`src/rtl/tick_pkg.sv`:
```
// Shared mode encodings and helpers for the tick scheduler.
package tick_pkg;

  typedef enum logic [1:0] {
    MODE_STOP     = 2'b00,
    MODE_PERIODIC = 2'b01,
    MODE_ONESHOT  = 2'b10,
    MODE_RSVD     = 2'b11
  } mode_e;

  // True for the modes that arm a channel; the reserved code behaves as stop.
  function automatic logic mode_arms(input logic [1:0] mode);
    return (mode == MODE_PERIODIC) || (mode == MODE_ONESHOT);
  endfunction

endpackage

```
`src/rtl/rr_arb.sv`:
```
// Combinational round-robin search: first set request at or after start.
module rr_arb #(
  parameter int unsigned N = 4,
  parameter int unsigned W = $clog2(N)
) (
  input  logic [N-1:0] req,
  input  logic [W-1:0] start,
  output logic [W-1:0] gnt_idx_c,
  output logic         gnt_valid_c
);

  // Walk the ring from start; N is a power of two so the index wraps naturally.
  always_comb begin
    gnt_idx_c   = '0;
    gnt_valid_c = 1'b0;
    for (int unsigned i = 0; i < N; i++) begin
      if (!gnt_valid_c && req[start + W'(i)]) begin
        gnt_valid_c = 1'b1;
        gnt_idx_c   = start + W'(i);
      end
    end
  end

endmodule

```
`src/rtl/tick_sched.sv`:
```
// Prescaled multi-channel tick scheduler with a registered round-robin event port.
module tick_sched
  import tick_pkg::*;
#(
  parameter int unsigned PRE_N = 4,
  parameter int unsigned NCH   = 4,
  parameter int unsigned PW    = 16,
  localparam int unsigned CW   = $clog2(NCH)
) (
  input  logic           clk_in,
  input  logic           rstn,
  input  logic           cfg_valid,
  output logic           cfg_ready,
  input  logic [CW-1:0]  cfg_ch,
  input  logic [PW-1:0]  cfg_period,
  input  logic [1:0]     cfg_mode,
  output logic           evt_valid,
  output logic [CW-1:0]  evt_ch,
  input  logic           evt_ready,
  output logic [NCH-1:0] busy,
  output logic [NCH-1:0] overrun
);

  logic [PRE_N-1:0] pre_q, pre_d;
  logic             cfg_ready_q, cfg_ready_d;
  logic             evt_valid_q, evt_valid_d;
  logic [CW-1:0]    evt_ch_q, evt_ch_d;
  logic [CW-1:0]    ptr_q, ptr_d;
  logic [NCH-1:0]   pend_vec;
  logic [NCH-1:0]   acc_mask;
  logic [NCH-1:0]   arb_req;
  logic [CW-1:0]    gnt_idx;
  logic             gnt_valid;
  logic             base_tick;
  logic             accept;
  logic             cfg_fire;
  logic             cfg_arm;

  assign base_tick = &pre_q;
  assign accept    = evt_valid_q && evt_ready;
  assign cfg_fire  = cfg_valid && cfg_ready_q;
  assign cfg_arm   = mode_arms(cfg_mode) && (cfg_period != '0);
  assign acc_mask  = accept ? (NCH'(1) << evt_ch_q) : '0;
  // The accepted channel is excluded so the next grant moves on immediately.
  assign arb_req   = pend_vec & ~acc_mask;

  // Per-channel countdown, reload and pending/overrun tracking.
  for (genvar g = 0; g < NCH; g++) begin : g_ch
    logic          busy_q, busy_d;
    logic          os_q, os_d;
    logic          pend_q, pend_d;
    logic          ovr_q, ovr_d;
    logic [PW-1:0] cnt_q, cnt_d;
    logic [PW-1:0] per_q, per_d;
    logic          fire;
    logic          cfg_hit;
    logic          acc_hit;

    assign cfg_hit = cfg_fire && (cfg_ch == CW'(g));
    assign acc_hit = accept && (evt_ch_q == CW'(g));

    // Configuration wins over a coincident tick; a fire during accept keeps pending without overrun.
    always_comb begin
      busy_d = busy_q;
      os_d   = os_q;
      pend_d = pend_q;
      ovr_d  = ovr_q;
      cnt_d  = cnt_q;
      per_d  = per_q;
      fire   = 1'b0;
      if (cfg_hit) begin
        if (cfg_arm) begin
          busy_d = 1'b1;
          os_d   = (cfg_mode == MODE_ONESHOT);
          cnt_d  = cfg_period - PW'(1);
          per_d  = cfg_period;
          ovr_d  = 1'b0;
        end else begin
          busy_d = 1'b0;
        end
      end else if (base_tick && busy_q) begin
        if (cnt_q != '0) begin
          cnt_d = cnt_q - PW'(1);
        end else begin
          fire = 1'b1;
          if (os_q) busy_d = 1'b0;
          else      cnt_d  = per_q - PW'(1);
        end
      end
      if (acc_hit) pend_d = 1'b0;
      if (fire) begin
        if (pend_q && !acc_hit) ovr_d = 1'b1;
        pend_d = 1'b1;
      end
    end

    // Channel state registers.
    always_ff @(posedge clk_in or negedge rstn) begin
      if (!rstn) begin
        busy_q <= 1'b0;
        os_q   <= 1'b0;
        pend_q <= 1'b0;
        ovr_q  <= 1'b0;
        cnt_q  <= '0;
        per_q  <= '0;
      end else begin
        busy_q <= busy_d;
        os_q   <= os_d;
        pend_q <= pend_d;
        ovr_q  <= ovr_d;
        cnt_q  <= cnt_d;
        per_q  <= per_d;
      end
    end

    assign busy[g]     = busy_q;
    assign overrun[g]  = ovr_q;
    assign pend_vec[g] = pend_q;
  end

  rr_arb #(.N(NCH), .W(CW)) u_arb (
    .req         (arb_req),
    .start       (ptr_q),
    .gnt_idx_c   (gnt_idx),
    .gnt_valid_c (gnt_valid)
  );

  // Prescaler, ready and event-port next state; a new grant loads when the port is free or just accepted.
  always_comb begin
    pre_d       = pre_q + PRE_N'(1);
    cfg_ready_d = 1'b1;
    evt_valid_d = evt_valid_q;
    evt_ch_d    = evt_ch_q;
    ptr_d       = ptr_q;
    if (!evt_valid_q || accept) begin
      evt_valid_d = gnt_valid;
      if (gnt_valid) begin
        evt_ch_d = gnt_idx;
        ptr_d    = gnt_idx + CW'(1);
      end
    end
  end

  // Shared state registers.
  always_ff @(posedge clk_in or negedge rstn) begin
    if (!rstn) begin
      pre_q       <= '0;
      cfg_ready_q <= 1'b0;
      evt_valid_q <= 1'b0;
      evt_ch_q    <= '0;
      ptr_q       <= '0;
    end else begin
      pre_q       <= pre_d;
      cfg_ready_q <= cfg_ready_d;
      evt_valid_q <= evt_valid_d;
      evt_ch_q    <= evt_ch_d;
      ptr_q       <= ptr_d;
    end
  end

  assign cfg_ready = cfg_ready_q;
  assign evt_valid = evt_valid_q;
  assign evt_ch    = evt_ch_q;

endmodule

```
`config.mk`:
```
export PLATFORM = ihp-sg13g2
export DESIGN_NAME = tick_sched
export DESIGN_NICKNAME = d
export VERILOG_FILES = /design/src/rtl/tick_pkg.sv /design/src/rtl/rr_arb.sv /design/src/rtl/tick_sched.sv
export SDC_FILE = /design/constraint.sdc
export NUM_CORES = 1
export LEC_CHECK = 0
export BUFFER_PORTS_ARGS = -buffer_cell sg13g2_buf_4
export CORE_MARGIN = 25
export CORE_UTILIZATION = 50
export DETAILED_ROUTE_END_ITERATION = 10
export PLACE_DENSITY_LB_ADDON = 0.15
export SLEW_MARGIN = 25
export SYNTH_ARGS = -nofsm -noshare
export SYNTH_HDL_FRONTEND = slang
export SYNTH_HIERARCHICAL = 1
export SYNTH_SLANG_ARGS = --single-unit
```
`constraint.sdc`:
```
create_clock -name clk_in -period 2.62 [get_ports clk_in]
set_clock_uncertainty 0.2 [all_clocks]
set_input_delay 0.655 -clock clk_in [delete_from_list [all_inputs] [get_ports clk_in]]
set_output_delay 0.655 -clock clk_in [all_outputs]
set_load 0.05 [all_outputs]
```
`ihp-sg13g2_excerpts/config.mk`:
```
# Some lines of ihp-sg13g2/config.mk
# The design's config.mk overrides what is set with ?=.
export DONT_USE_CELLS += \
sg13g2_lgcp_1 \
sg13g2_sighold \
sg13g2_slgcp_1 \
sg13g2_dfrbp_2
export MIN_ROUTING_LAYER    ?= Metal2
export MAX_ROUTING_LAYER    ?= Metal5
```
`ihp-sg13g2_excerpts/tech.lef`:
```
# Some lines of ihp-sg13g2/lef/sg13g2_tech.lef
LAYER Metal2
  TYPE ROUTING ;
  DIRECTION VERTICAL ;
  PITCH 0.48 ;
  WIDTH 0.20 ;
END Metal2
LAYER Metal3
  TYPE ROUTING ;
  DIRECTION HORIZONTAL ;
  PITCH 0.42 ;
  WIDTH 0.20 ;
END Metal3
LAYER Metal4
  TYPE ROUTING ;
  DIRECTION VERTICAL ;
  PITCH 0.48 ;
  WIDTH 0.20 ;
END Metal4
LAYER Metal5
  TYPE ROUTING ;
  DIRECTION HORIZONTAL ;
  PITCH 0.42 ;
  WIDTH 0.20 ;
END Metal5
# Some lines of ihp-sg13g2/lef/sg13g2_stdcell.lef
SITE CoreSite
  CLASS CORE ;
  SIZE 0.48 BY 3.78 ;
END CoreSite
```
`ihp-sg13g2_excerpts/setRC.tcl`:
```
# Some lines of ihp-sg13g2/setRC.tcl
# kohm/um and pF/um, for estimates until the routed wires are extracted.
set_layer_rc -layer Metal2 -resistance 2.53519E-03 -capacitance 1.69121E-04
set_layer_rc -layer Metal3 -resistance 1.54329E-03 -capacitance 1.82832E-04
set_layer_rc -layer Metal4 -resistance 6.31424E-04 -capacitance 1.66454E-04
set_layer_rc -layer Metal5 -resistance 6.84051E-04 -capacitance 8.57431E-05
set_wire_rc -signal -resistance 2.07259E-03 -capacitance 1.73072E-04
set_wire_rc -clock -resistance 2.48603E-03 -capacitance 1.44812E-04
```
`ihp-sg13g2_excerpts/cells.lib`:
```
/* Parts of the Liberty data used for synthesis and timing (excerpt, values as in the source). It
   holds, for a selection of cell families, the type with the most instances after synthesis. It
   also covers part of the worst setup path after layout. Delay tables are given for some arcs of
   that path. The other tables are samples, cut to their first index points. Other cells, attributes
   and tables are omitted. */
/* ihp-sg13g2/lib/sg13g2_stdcell_typ_1p20V_25C.lib */
library (sg13g2_stdcell_typ_1p20V_25C) {
  delay_model : table_lookup;
  capacitive_load_unit (1,pf);
  leakage_power_unit : "1pW";
  time_unit : "1ns";
  voltage_unit : "1V";
  nom_temperature : 25;
  nom_voltage : 1.2;
  operating_conditions (sg13g2_stdcell_typ_1p20V_25C) {
    process : 1;
    temperature : 25;
    voltage : 1.2;
  }
  power_lut_template (POWER_7x7ds1) {
    variable_1 : input_transition_time;
    variable_2 : total_output_net_capacitance;
  }
  lu_table_template (TIMING_DELAY_7x7ds1) {
    variable_1 : input_net_transition;
    variable_2 : total_output_net_capacitance;
  }
  power_lut_template (passive_POWER_7x1ds1) {
    variable_1 : input_transition_time;
  }
  cell (sg13g2_a21oi_1) {
    area : 9.072;
    cell_leakage_power : 114.477;
    pin (Y) {
      direction : "output";
      function : "!((A1*A2)+B1)";
    }
    pin (A1) {
      direction : "input";
      capacitance : 0.00301392;
      rise_capacitance : 0.00298592;
      fall_capacitance : 0.00304192;
    }
    pin (A2) {
      direction : "input";
      capacitance : 0.00304949;
      rise_capacitance : 0.00309582;
      fall_capacitance : 0.00300316;
    }
    pin (B1) {
      direction : "input";
      capacitance : 0.00287829;
      rise_capacitance : 0.0029488;
      fall_capacitance : 0.00280779;
    }
  }
  cell (sg13g2_dfrbpq_1) {
    area : 48.9888;
    cell_leakage_power : 510.516;
    pin (Q) {
      direction : "output";
      function : "IQ";
    }
    pin (CLK) {
      direction : "input";
      capacitance : 0.00276968;
      rise_capacitance : 0.00296935;
      fall_capacitance : 0.00253673;
      internal_power () {
        rise_power (passive_POWER_7x1ds1) {
          index_1 ("0.0186, 0.0966");
          values ( \
            "0.0110468, 0.0106605" \
          );
        }
      }
    }
    pin (D) {
      direction : "input";
      capacitance : 0.00141962;
      rise_capacitance : 0.00140953;
      fall_capacitance : 0.00142972;
    }
    pin (RESET_B) {
      direction : "input";
      capacitance : 0.00508666;
      rise_capacitance : 0.00509659;
      fall_capacitance : 0.00507838;
    }
    ff (IQ,IQN) {
      clear : "RESET_B'";
      clocked_on : "CLK";
      next_state : "D";
    }
  }
  cell (sg13g2_mux2_1) {
    area : 18.144;
    pin (X) {
      direction : "output";
      function : "(!S*A0)+(S*A1)";
      timing () {
        related_pin : "A1";
        timing_sense : positive_unate;
        timing_type : combinational;
        cell_rise (TIMING_DELAY_7x7ds1) {
          index_1 ("0.0186, 0.0966, 0.174, 0.3294, 0.6408, 1.263, 2.5074");
          index_2 ("0.001, 0.0234, 0.039, 0.0648, 0.108, 0.18, 0.3");
          values ( \
            "0.0739772, 0.147182, 0.190821, 0.262339, 0.381917, 0.58114, 0.91278", \
            "0.10688, 0.181721, 0.225516, 0.297168, 0.416751, 0.61599, 0.948034", \
            "0.128941, 0.206308, 0.25024, 0.32202, 0.441679, 0.640791, 0.972701", \
            "0.160148, 0.242939, 0.28699, 0.358847, 0.478802, 0.678058, 1.00997", \
            "0.203497, 0.297555, 0.341776, 0.413615, 0.533619, 0.732956, 1.0646", \
            "0.258935, 0.371554, 0.417337, 0.490087, 0.608886, 0.808814, 1.13903", \
            "0.327581, 0.465905, 0.518083, 0.59248, 0.712915, 0.912528, 1.24421" \
          );
        }
      }
    }
    pin (A0) {
      direction : "input";
      capacitance : 0.00278055;
      rise_capacitance : 0.00282301;
      fall_capacitance : 0.00273808;
    }
    pin (A1) {
      direction : "input";
      capacitance : 0.00288461;
      rise_capacitance : 0.0029269;
      fall_capacitance : 0.00284232;
    }
    pin (S) {
      direction : "input";
      capacitance : 0.00505031;
      rise_capacitance : 0.00509659;
      fall_capacitance : 0.00500403;
    }
  }
  cell (sg13g2_nand2_1) {
    area : 7.2576;
    cell_leakage_power : 81.2456;
    pin (Y) {
      direction : "output";
      function : "!(A*B)";
    }
    pin (A) {
      direction : "input";
      capacitance : 0.00288593;
      rise_capacitance : 0.00292764;
      fall_capacitance : 0.00284422;
    }
    pin (B) {
      direction : "input";
      capacitance : 0.00297812;
      rise_capacitance : 0.00309603;
      fall_capacitance : 0.0028602;
    }
  }
  cell (sg13g2_nand3_1) {
    area : 9.072;
    pin (Y) {
      direction : "output";
      function : "!(A*B*C)";
      timing () {
        related_pin : "B";
        timing_sense : negative_unate;
        timing_type : combinational;
        cell_fall (TIMING_DELAY_7x7ds1) {
          index_1 ("0.0186, 0.0966, 0.174, 0.3294, 0.6408, 1.263, 2.5074");
          index_2 ("0.001, 0.0234, 0.039, 0.0648, 0.108, 0.18, 0.3");
          values ( \
            "0.0533148, 0.188643, 0.281644, 0.435409, 0.692412, 1.12095, 1.83511", \
            "0.0793009, 0.223065, 0.316535, 0.470481, 0.727995, 1.15692, 1.87092", \
            "0.0964369, 0.254611, 0.349713, 0.504202, 0.761771, 1.19054, 1.9057", \
            "0.119542, 0.308527, 0.411013, 0.569884, 0.82877, 1.25777, 1.97299", \
            "0.151558, 0.395689, 0.514605, 0.689952, 0.960926, 1.39386, 2.10871", \
            "0.19783, 0.52577, 0.675432, 0.886294, 1.19177, 1.65365, 2.38264", \
            "0.268195, 0.709684, 0.911292, 1.18024, 1.55747, 2.09096, 2.88425" \
          );
        }
      }
    }
    pin (A) {
      direction : "input";
      capacitance : 0.00287977;
      rise_capacitance : 0.00291574;
      fall_capacitance : 0.0028438;
    }
    pin (B) {
      direction : "input";
      capacitance : 0.00300949;
      rise_capacitance : 0.00311491;
      fall_capacitance : 0.00290407;
    }
    pin (C) {
      direction : "input";
      capacitance : 0.00297917;
      rise_capacitance : 0.00310025;
      fall_capacitance : 0.00285809;
    }
  }
  cell (sg13g2_nor2_1) {
    area : 7.2576;
    cell_leakage_power : 82.9235;
    pin (Y) {
      direction : "output";
      function : "!(A+B)";
    }
    pin (A) {
      direction : "input";
      capacitance : 0.00304068;
      rise_capacitance : 0.00301218;
      fall_capacitance : 0.00306918;
    }
    pin (B) {
      direction : "input";
      capacitance : 0.00291906;
      rise_capacitance : 0.00299277;
      fall_capacitance : 0.00284534;
    }
  }
  cell (sg13g2_nor3_2) {
    area : 16.3296;
    pin (Y) {
      direction : "output";
      function : "!(A+B+C)";
      timing () {
        related_pin : "C";
        timing_sense : negative_unate;
        timing_type : combinational;
        cell_rise (TIMING_DELAY_7x7ds1) {
          index_1 ("0.0186, 0.0966, 0.174, 0.3294, 0.6408, 1.263, 2.5074");
          index_2 ("0.001, 0.0468, 0.078, 0.1296, 0.216, 0.36, 0.6");
          values ( \
            "0.0462979, 0.253526, 0.390759, 0.617562, 0.997037, 1.62928, 2.68308", \
            "0.0695274, 0.282839, 0.420789, 0.648393, 1.02916, 1.66096, 2.71514", \
            "0.0837911, 0.313448, 0.451341, 0.678827, 1.05892, 1.69223, 2.74592", \
            "0.103388, 0.372808, 0.514885, 0.74282, 1.1224, 1.75539, 2.80949", \
            "0.131708, 0.469908, 0.631673, 0.872589, 1.25616, 1.88833, 2.94145", \
            "0.171893, 0.606864, 0.806901, 1.08925, 1.50625, 2.1514, 3.20189", \
            "0.229713, 0.794729, 1.05377, 1.40776, 1.91268, 2.63493, 3.73142" \
          );
        }
      }
    }
    pin (A) {
      direction : "input";
      capacitance : 0.00575969;
      rise_capacitance : 0.00569391;
      fall_capacitance : 0.00582547;
    }
    pin (B) {
      direction : "input";
      capacitance : 0.0057518;
      rise_capacitance : 0.00575015;
      fall_capacitance : 0.00575344;
    }
    pin (C) {
      direction : "input";
      capacitance : 0.00557185;
      rise_capacitance : 0.00574315;
      fall_capacitance : 0.00540054;
    }
  }
  cell (sg13g2_o21ai_1) {
    area : 9.072;
    cell_leakage_power : 126.64;
    pin (Y) {
      direction : "output";
      function : "!((A1+A2)*B1)";
      internal_power () {
        related_pin : "B1";
        rise_power (POWER_7x7ds1) {
          index_1 ("0.0186, 0.0966, 0.174");
          index_2 ("0.001, 0.0234, 0.039");
          values ( \
            "0.00172614, 0.00224959, 0.00224182", \
            "0.00156982, 0.00200902, 0.00204874", \
            "0.00172095, 0.00186158, 0.00200056" \
          );
        }
      }
    }
    pin (A1) {
      direction : "input";
      capacitance : 0.00337155;
      rise_capacitance : 0.00346418;
      fall_capacitance : 0.00327892;
    }
    pin (A2) {
      direction : "input";
      capacitance : 0.0033406;
      rise_capacitance : 0.00352754;
      fall_capacitance : 0.00315366;
    }
    pin (B1) {
      direction : "input";
      capacitance : 0.00320963;
      rise_capacitance : 0.00329962;
      fall_capacitance : 0.00311964;
    }
  }
}
```
# == Yosys cells after proc, flatten, opt, wreduce, memory -nomap -nowiden ==
# Index checks and enable logic that the tools add are counted.
# W data, S select, Z words.
# totals
ff_bits,154
output_inout_bits,12
# op_classes
add_sub_neg,14
n_lt_le_gt_ge,4
eq_ne,20
shifts,1
mux,87
n_bitwise,2
reduce_logical,65
# ops
op,count
$mux W16,17
$sub A16 B1 Y16 const B,9
$reduce_bool A16 Y1,5
$mux W1,61
$reduce_and A3 Y1,8
$reduce_bool A2 Y1,12
$logic_and A1 B1 Y1,22
$ne A2 B2 Y1 const B,8
$lt A2 B3 Y1 const B,4
$ne A3 B1 Y1 const B,4
$eq A2 B2 Y1 const B,5
$reduce_and A2 Y1,5
$bmux W1 S2,4
$logic_not A1 Y1,8
$mux W2,4
$eq A2 B1 Y1 const B,3
$add A2 B1 Y2 const B,2
$add A2 B2 Y2 const B,2
$add A4 B1 Y4 const B,1
$and A4 B4 Y4,1
$logic_not A2 Y1,2
$mux W4,1
$not A4 Y4,1
$reduce_and A4 Y1,1
2 further kinds,3

# == Logic depth before layout (Yosys ltp) ==
# depth
depth_word,17
mapped_depth,12
ltp_nobuf,8

# == By module ==
# The synthesis kept the hierarchy.
# modules_own_cells
module,n_inst,cells_per_inst,area_per_inst_um2,seq_area_each_um2
tick_sched,1,1132,17305.0,7544.3
rr_arb,1,14,136.1,0.0

# == Worst setup path after synthesis ==
# Ideal clock, no wire load.
# synth_path
kind,input-to-reg
start,input cfg_period[1]
end,register g_ch[3].cnt_q[13]
setup_ps,141
t_arrival_ps,1774
t_required_ps,2279
path_slack_ps,505
cell_stages,11
cell_sequence,buf_1 nor4_2 and3_1 nand2_2 and3_1 buf_4 nand2b_1 buf_2 buf_2 nor2_1 a221oi_1
# synth_via
elab_chain_len,4
word_cells_on_any_way,7
cone_classes,add/sub (1); eq/ne (1); mux (2); reduce/logical (3)
# synth_lines
element,line,text
"start, declared",tick_sched.sv:15,"input logic [PW-1:0] cfg_period,"
"parallel branches: the longest is 4 deep, another holds $sub A16 B1 Y16",n/a,
"end signal, assigned",tick_sched.sv:111,cnt_q <= cnt_d;
"end, declared",tick_sched.sv:53,"logic [PW-1:0] cnt_q, cnt_d;"
# Parallel ways; which one is timed is not known. The select of a mux whose other input is x is not followed.
# A chain may end at the register's enable or synchronous reset.

# == Worst setup path in the final report ==
# layout_path
start,input cfg_period[4]
end,register g_ch[3].cnt_q[14]
# Same word-level chain as after synthesis.

# == The excerpt's cells in the synthesized netlist ==
# synth_cell_usage
lib_cell,count,total_area_um2
dfrbpq_1,154,7544.3
o21ai_1,137,1242.9
nand2_1,101,733.0
nor2_1,82,595.1
a21oi_1,76,689.5
mux2_1,64,1161.2
nand3_1,49,444.5
nor3_2,2,32.7
other types (28),481,4998.0
all cells,1146,17441.1

# == Worst setup path after layout, arc by arc ==
# Loads are pin plus wire capacitance. Wire resistance can move a delay away from a plain table lookup.
# layout_path_start
kind,input-to-reg
input_arrival_ns,0.6550
# layout_arcs
lib_cell,arc,edges,wire_delay_in_ns,input_transition_ns,output_load_pF,arc_delay_ns,out_arrival_ns
buf_4,A -> X,fall -> fall,0.0001,0.0001,0.0450,0.0830,0.7380
nor4_1,A -> Y,fall -> rise,0.0019,0.0475,0.0105,0.2387,0.9786
nand3_1,B -> Y,rise -> fall,0.0000,0.2358,0.0259,0.2917,1.2704
nor3_2,C -> Y,fall -> rise,0.0003,0.2450,0.0233,0.2133,1.4840
nand2b_1,B -> Y,rise -> fall,0.0002,0.2003,0.0080,0.1191,1.6033
xnor2_1,B -> Y,fall -> rise,0.0001,0.0776,0.0402,0.3042,1.9076
mux2_1,A1 -> X,rise -> rise,0.0002,0.3490,0.0036,0.1727,2.0805
mux2_1,A1 -> X,rise -> rise,0.0000,0.0486,0.0026,0.0919,2.1724
# layout_path_end
t_arrival_ns,2.1724
t_required_ns,2.6722
path_slack_ns,0.4998

==> key figures <==
Routing
  • Final ANT Viol Nets: 0
  • First-pass iteration count of the detailed router: 5
  • Vias/cell: 6.99
  • Metal4 WL: 1720 µm
  • Final wirelength: a little under 40000 µm
  • Metal3 Routed Length: roughly 18000 µm
  • Post-detailed-route wirelength per cell: ~31 µm
  • DRT iter0 DRCs: 519
  • Via count: 8694
  • Wire length on Metal2: 19100 µm
  • DRC: 0

Setup path
  • CP startpoint: cfg_period[4]
  • Most numerous cell on the critical path: mux2_1
  • Crit path launch type: input pin
  • CP Data Required Time: 2670 ps
  • CP Class: in -> reg
  • Kind of cell adding the most delay to the critical path: simple AND/OR/NAND/NOR gates
  • Crit end category: flip-flop
  • WP data arrival: about 2200 ps
  • RR Startpoint: g_ch[0].per_q[3]$_DFFE_PN0P_
  • Crit path max-delay cell type: xnor2_1
  • CP max stage delay: 300 ps
  • Worst path buffer plus inverter count: 1
  • Cell Chain, Critical Path: buf_4 -> nor4_1 -> nand3_1 -> nor3_2 -> nand2b_1 -> xnor2_1 -> mux2_1 -> mux2_1
  • CP max FO: 8

Placed design
  • Dpl cells: 1188
  • IO buf count: 35
  • Final GP Congestion: roughly 0.49
  • DP HPWL: 29200 µm

Synth
  • Synthesized area: 0.0174 mm²
  • Distinct cells, synth: 36
  • Yosys warning count: 4
  • Most used DFF post-synth: dfrbpq_1
  • Post-synthesis register bit count: between 150 and 200
  • Cell taking the most area after synthesis: dfrbpq_1
  • Largest cells by area after synthesis: dfrbpq_1 43%, o21ai_1 7.1%, mux2_1 6.7%
  • Mapped Avg Cell Area: 15.2 µm²
  • Syn Nets: about 1200
  • Gate Count Post-Synth: 1146
  • Seq/Total Area, Yosys: 0.433
  • Post-synth top area share: 0.433

STA
  • Slew @ Worst Pin: ~480 ps
  • RSZ-0062 raised after global routing: no
  • Fin. max-slew vios: 0
  • Final setup violation count: 0
  • Setup TNS: 0 ps
  • Final min period: 2120 ps
  • Final worst-path cycle share: 0.809
  • F_max: around 470 MHz
  • Pins over their fanout limit: 1
  • Hold Violations, Final: 0
  • Normalized max-slew margin: 0.809
  • Hold WS: about 79 ps

Min path
  • Hold Path Class: reg -> reg
  • Min-delay src: pre_q[1]$_DFF_PN0_

Die
  • Core ar.: 0.0345 mm²
  • TAP cells: 0
  • Die height: 237 µm
  • Initial Util: 0.506
  • Num ports: 36
  • Row cnt: 49
  • Die X: 237 µm
  • Die area: 0.0561 mm²

Clock network
  • Clock Tree Buf Depth: 3
  • H-tree Lvls: 5
  • Worst-Skew Late Latency: 370 ps
  • CTS Sinks: 154
  • CTS root buffer: buf_8
  • Post-CTS sizing: 0
  • CTS tree: built
  • Post-CTS Repair Setup Buffers: 0
  • Worst-path clk slew: about 30 ps
  • Cts hold-fix bufs: 0
  • CTS Buf Count: approximately 50

Power
  • P per Cell Area: 439 mW/mm²
  • Leakage power: 1.06 µW
  • Peak VDD IR: around 0.0075 V

Layout
  • Most frequent cells in the layout: 154 x dfrbpq_1, 137 x o21ai_1, 105 x buf_1
  • Ant diodes: 0
  • Area grow syn2layout: 11.4%
  • Most common cell after layout, fill and taps aside: dfrbpq_1
  • Share of post-route cells with drive strength above 1: 0.0901
  • Post-route insts no fill: 1243
  • FILL cells: 1871
  • Nets: 1263

GRT
  • Largest net degree at the start of global routing: 17
  • Antenna violations before repair: 0
  • Vias in the first global route: roughly 8600
  • Total gr overflow: 0
  • Global-route wire length before repair: a little under 60000 µm
  • All-layer global routing usage: 0.0928

Status
  • Failing checks: max-fanout violations
  • Outcome: complete, but fails checks

Job
  • MaxCap Viol Count: 0
worst paths after layout:
kind	depth (start not counted)	slack [ps]	endpoint
max	8	500	g_ch[3].cnt_q[14]$_DFFE_PN0P_
min	1	80	pre_q[1]$_DFF_PN0_
max reg2reg	7	550	g_ch[0].cnt_q[13]$_DFFE_PN0P_
min reg2reg	1	80	pre_q[1]$_DFF_PN0_
max in group asynchronous	4	1250	g_ch[2].cnt_q[4]$_DFFE_PN0P_
min in group asynchronous	1	320	g_ch[3].cnt_q[1]$_DFFE_PN0P_
sequential cells by signal, indices dropped and copies added, names as in the netlist:
register,count
ptr_q,2
g_ch.ovr_q,4
g_ch.per_q,64
g_ch.cnt_q,64
evt_valid,1
cfg_ready,1
pre_q,4
g_ch.os_q,4
evt_ch,2
g_ch.pend_q,4
g_ch.busy_q,4
cells by family after synthesis:
family | count (synthesis) | share of synthesized area
DFF | 154 | 0.433
and+or+nand+nor | 454 | 0.239
AOI/OAI and AO/OA | 278 | 0.159
muxes | 64 | 0.0666
xor gates and xnor gates | 44 | 0.0366
buffers and inverters | 151 | 0.0660
other | 1 | 0.000416
final cells by class:
cell class              count  area [µm²]  area share
clock buffers              49        1500      0.0774
clock inverters             6        32.7     0.00168
inverters                  43         234      0.0120
multi-input cells         840        8740       0.450
flip-flops and latches    154        7540       0.388
tie cells                   1        7.26    0.000373
repair buffers            150        1370      0.0706
synth_stat cells, types with 3 or more instances:
cell type	number
buf_4	7
and2_1	22
nor2_2	3
and4_1	9
buf_2	36
nand2b_1	29
nand3b_1	6
dfrbpq_1	154
mux2_1	64
nand4_1	17
nor2b_1	16
xnor2_1	25
a221oi_1	23
or2_1	19
o21ai_1	137
or4_1	11
nor4_1	20
nor4_2	8
inv_1	43
or3_1	5
xor2_1	19
nand2_1	101
a22oi_1	19
nor2_1	82
nor3_1	41
a21oi_1	76
nand3_1	49
buf_1	64
and3_1	11
a21o_1	21
worst register-to-register path, stage delays in order, from the launching register on:
cell and delay, ps:
dfrbpq_1 220, nor4_1 330, nand4_1 230, a221oi_1 390, and2_1 220, and3_1 150
a221oi_1 50, a221oi_1 140
metrics by stage:
| step | worst slack (ps) | utilization | power, µW | area (µm²) |
|---|---|---|---|---|
| floorplan | 505 | - | 5480 | 17400 |
| global placement | 201 | 0.519 | 5870 | 17900 |
| detailed placement | 158 | 0.519 | 5880 | 17900 |
| CTS | 540 | 0.563 | 8520 | 19400 |
| global route | 359 | 0.563 | 8890 | 19400 |
| finish | 500 | 0.563 | 8530 | 19400 |
routing by layer:
metal	track usage	part of all wire	vias to the layer above
Metal1	-	-	4332
Metal2	0.220	0.49	4115
Metal3	0.155	0.46	243
Metal4	0.00313	0.044	4
Metal5	0	0.0015	-
report_power, final:
group / total [µW] / internal, µW / switching, µW
Sequential: 4480 / 4050 / 438
Clock: 2640 / 1820 / 821
Combinational: 1410 / 642 / 772
No activity file was read; power rests on OpenSTA's default activity.
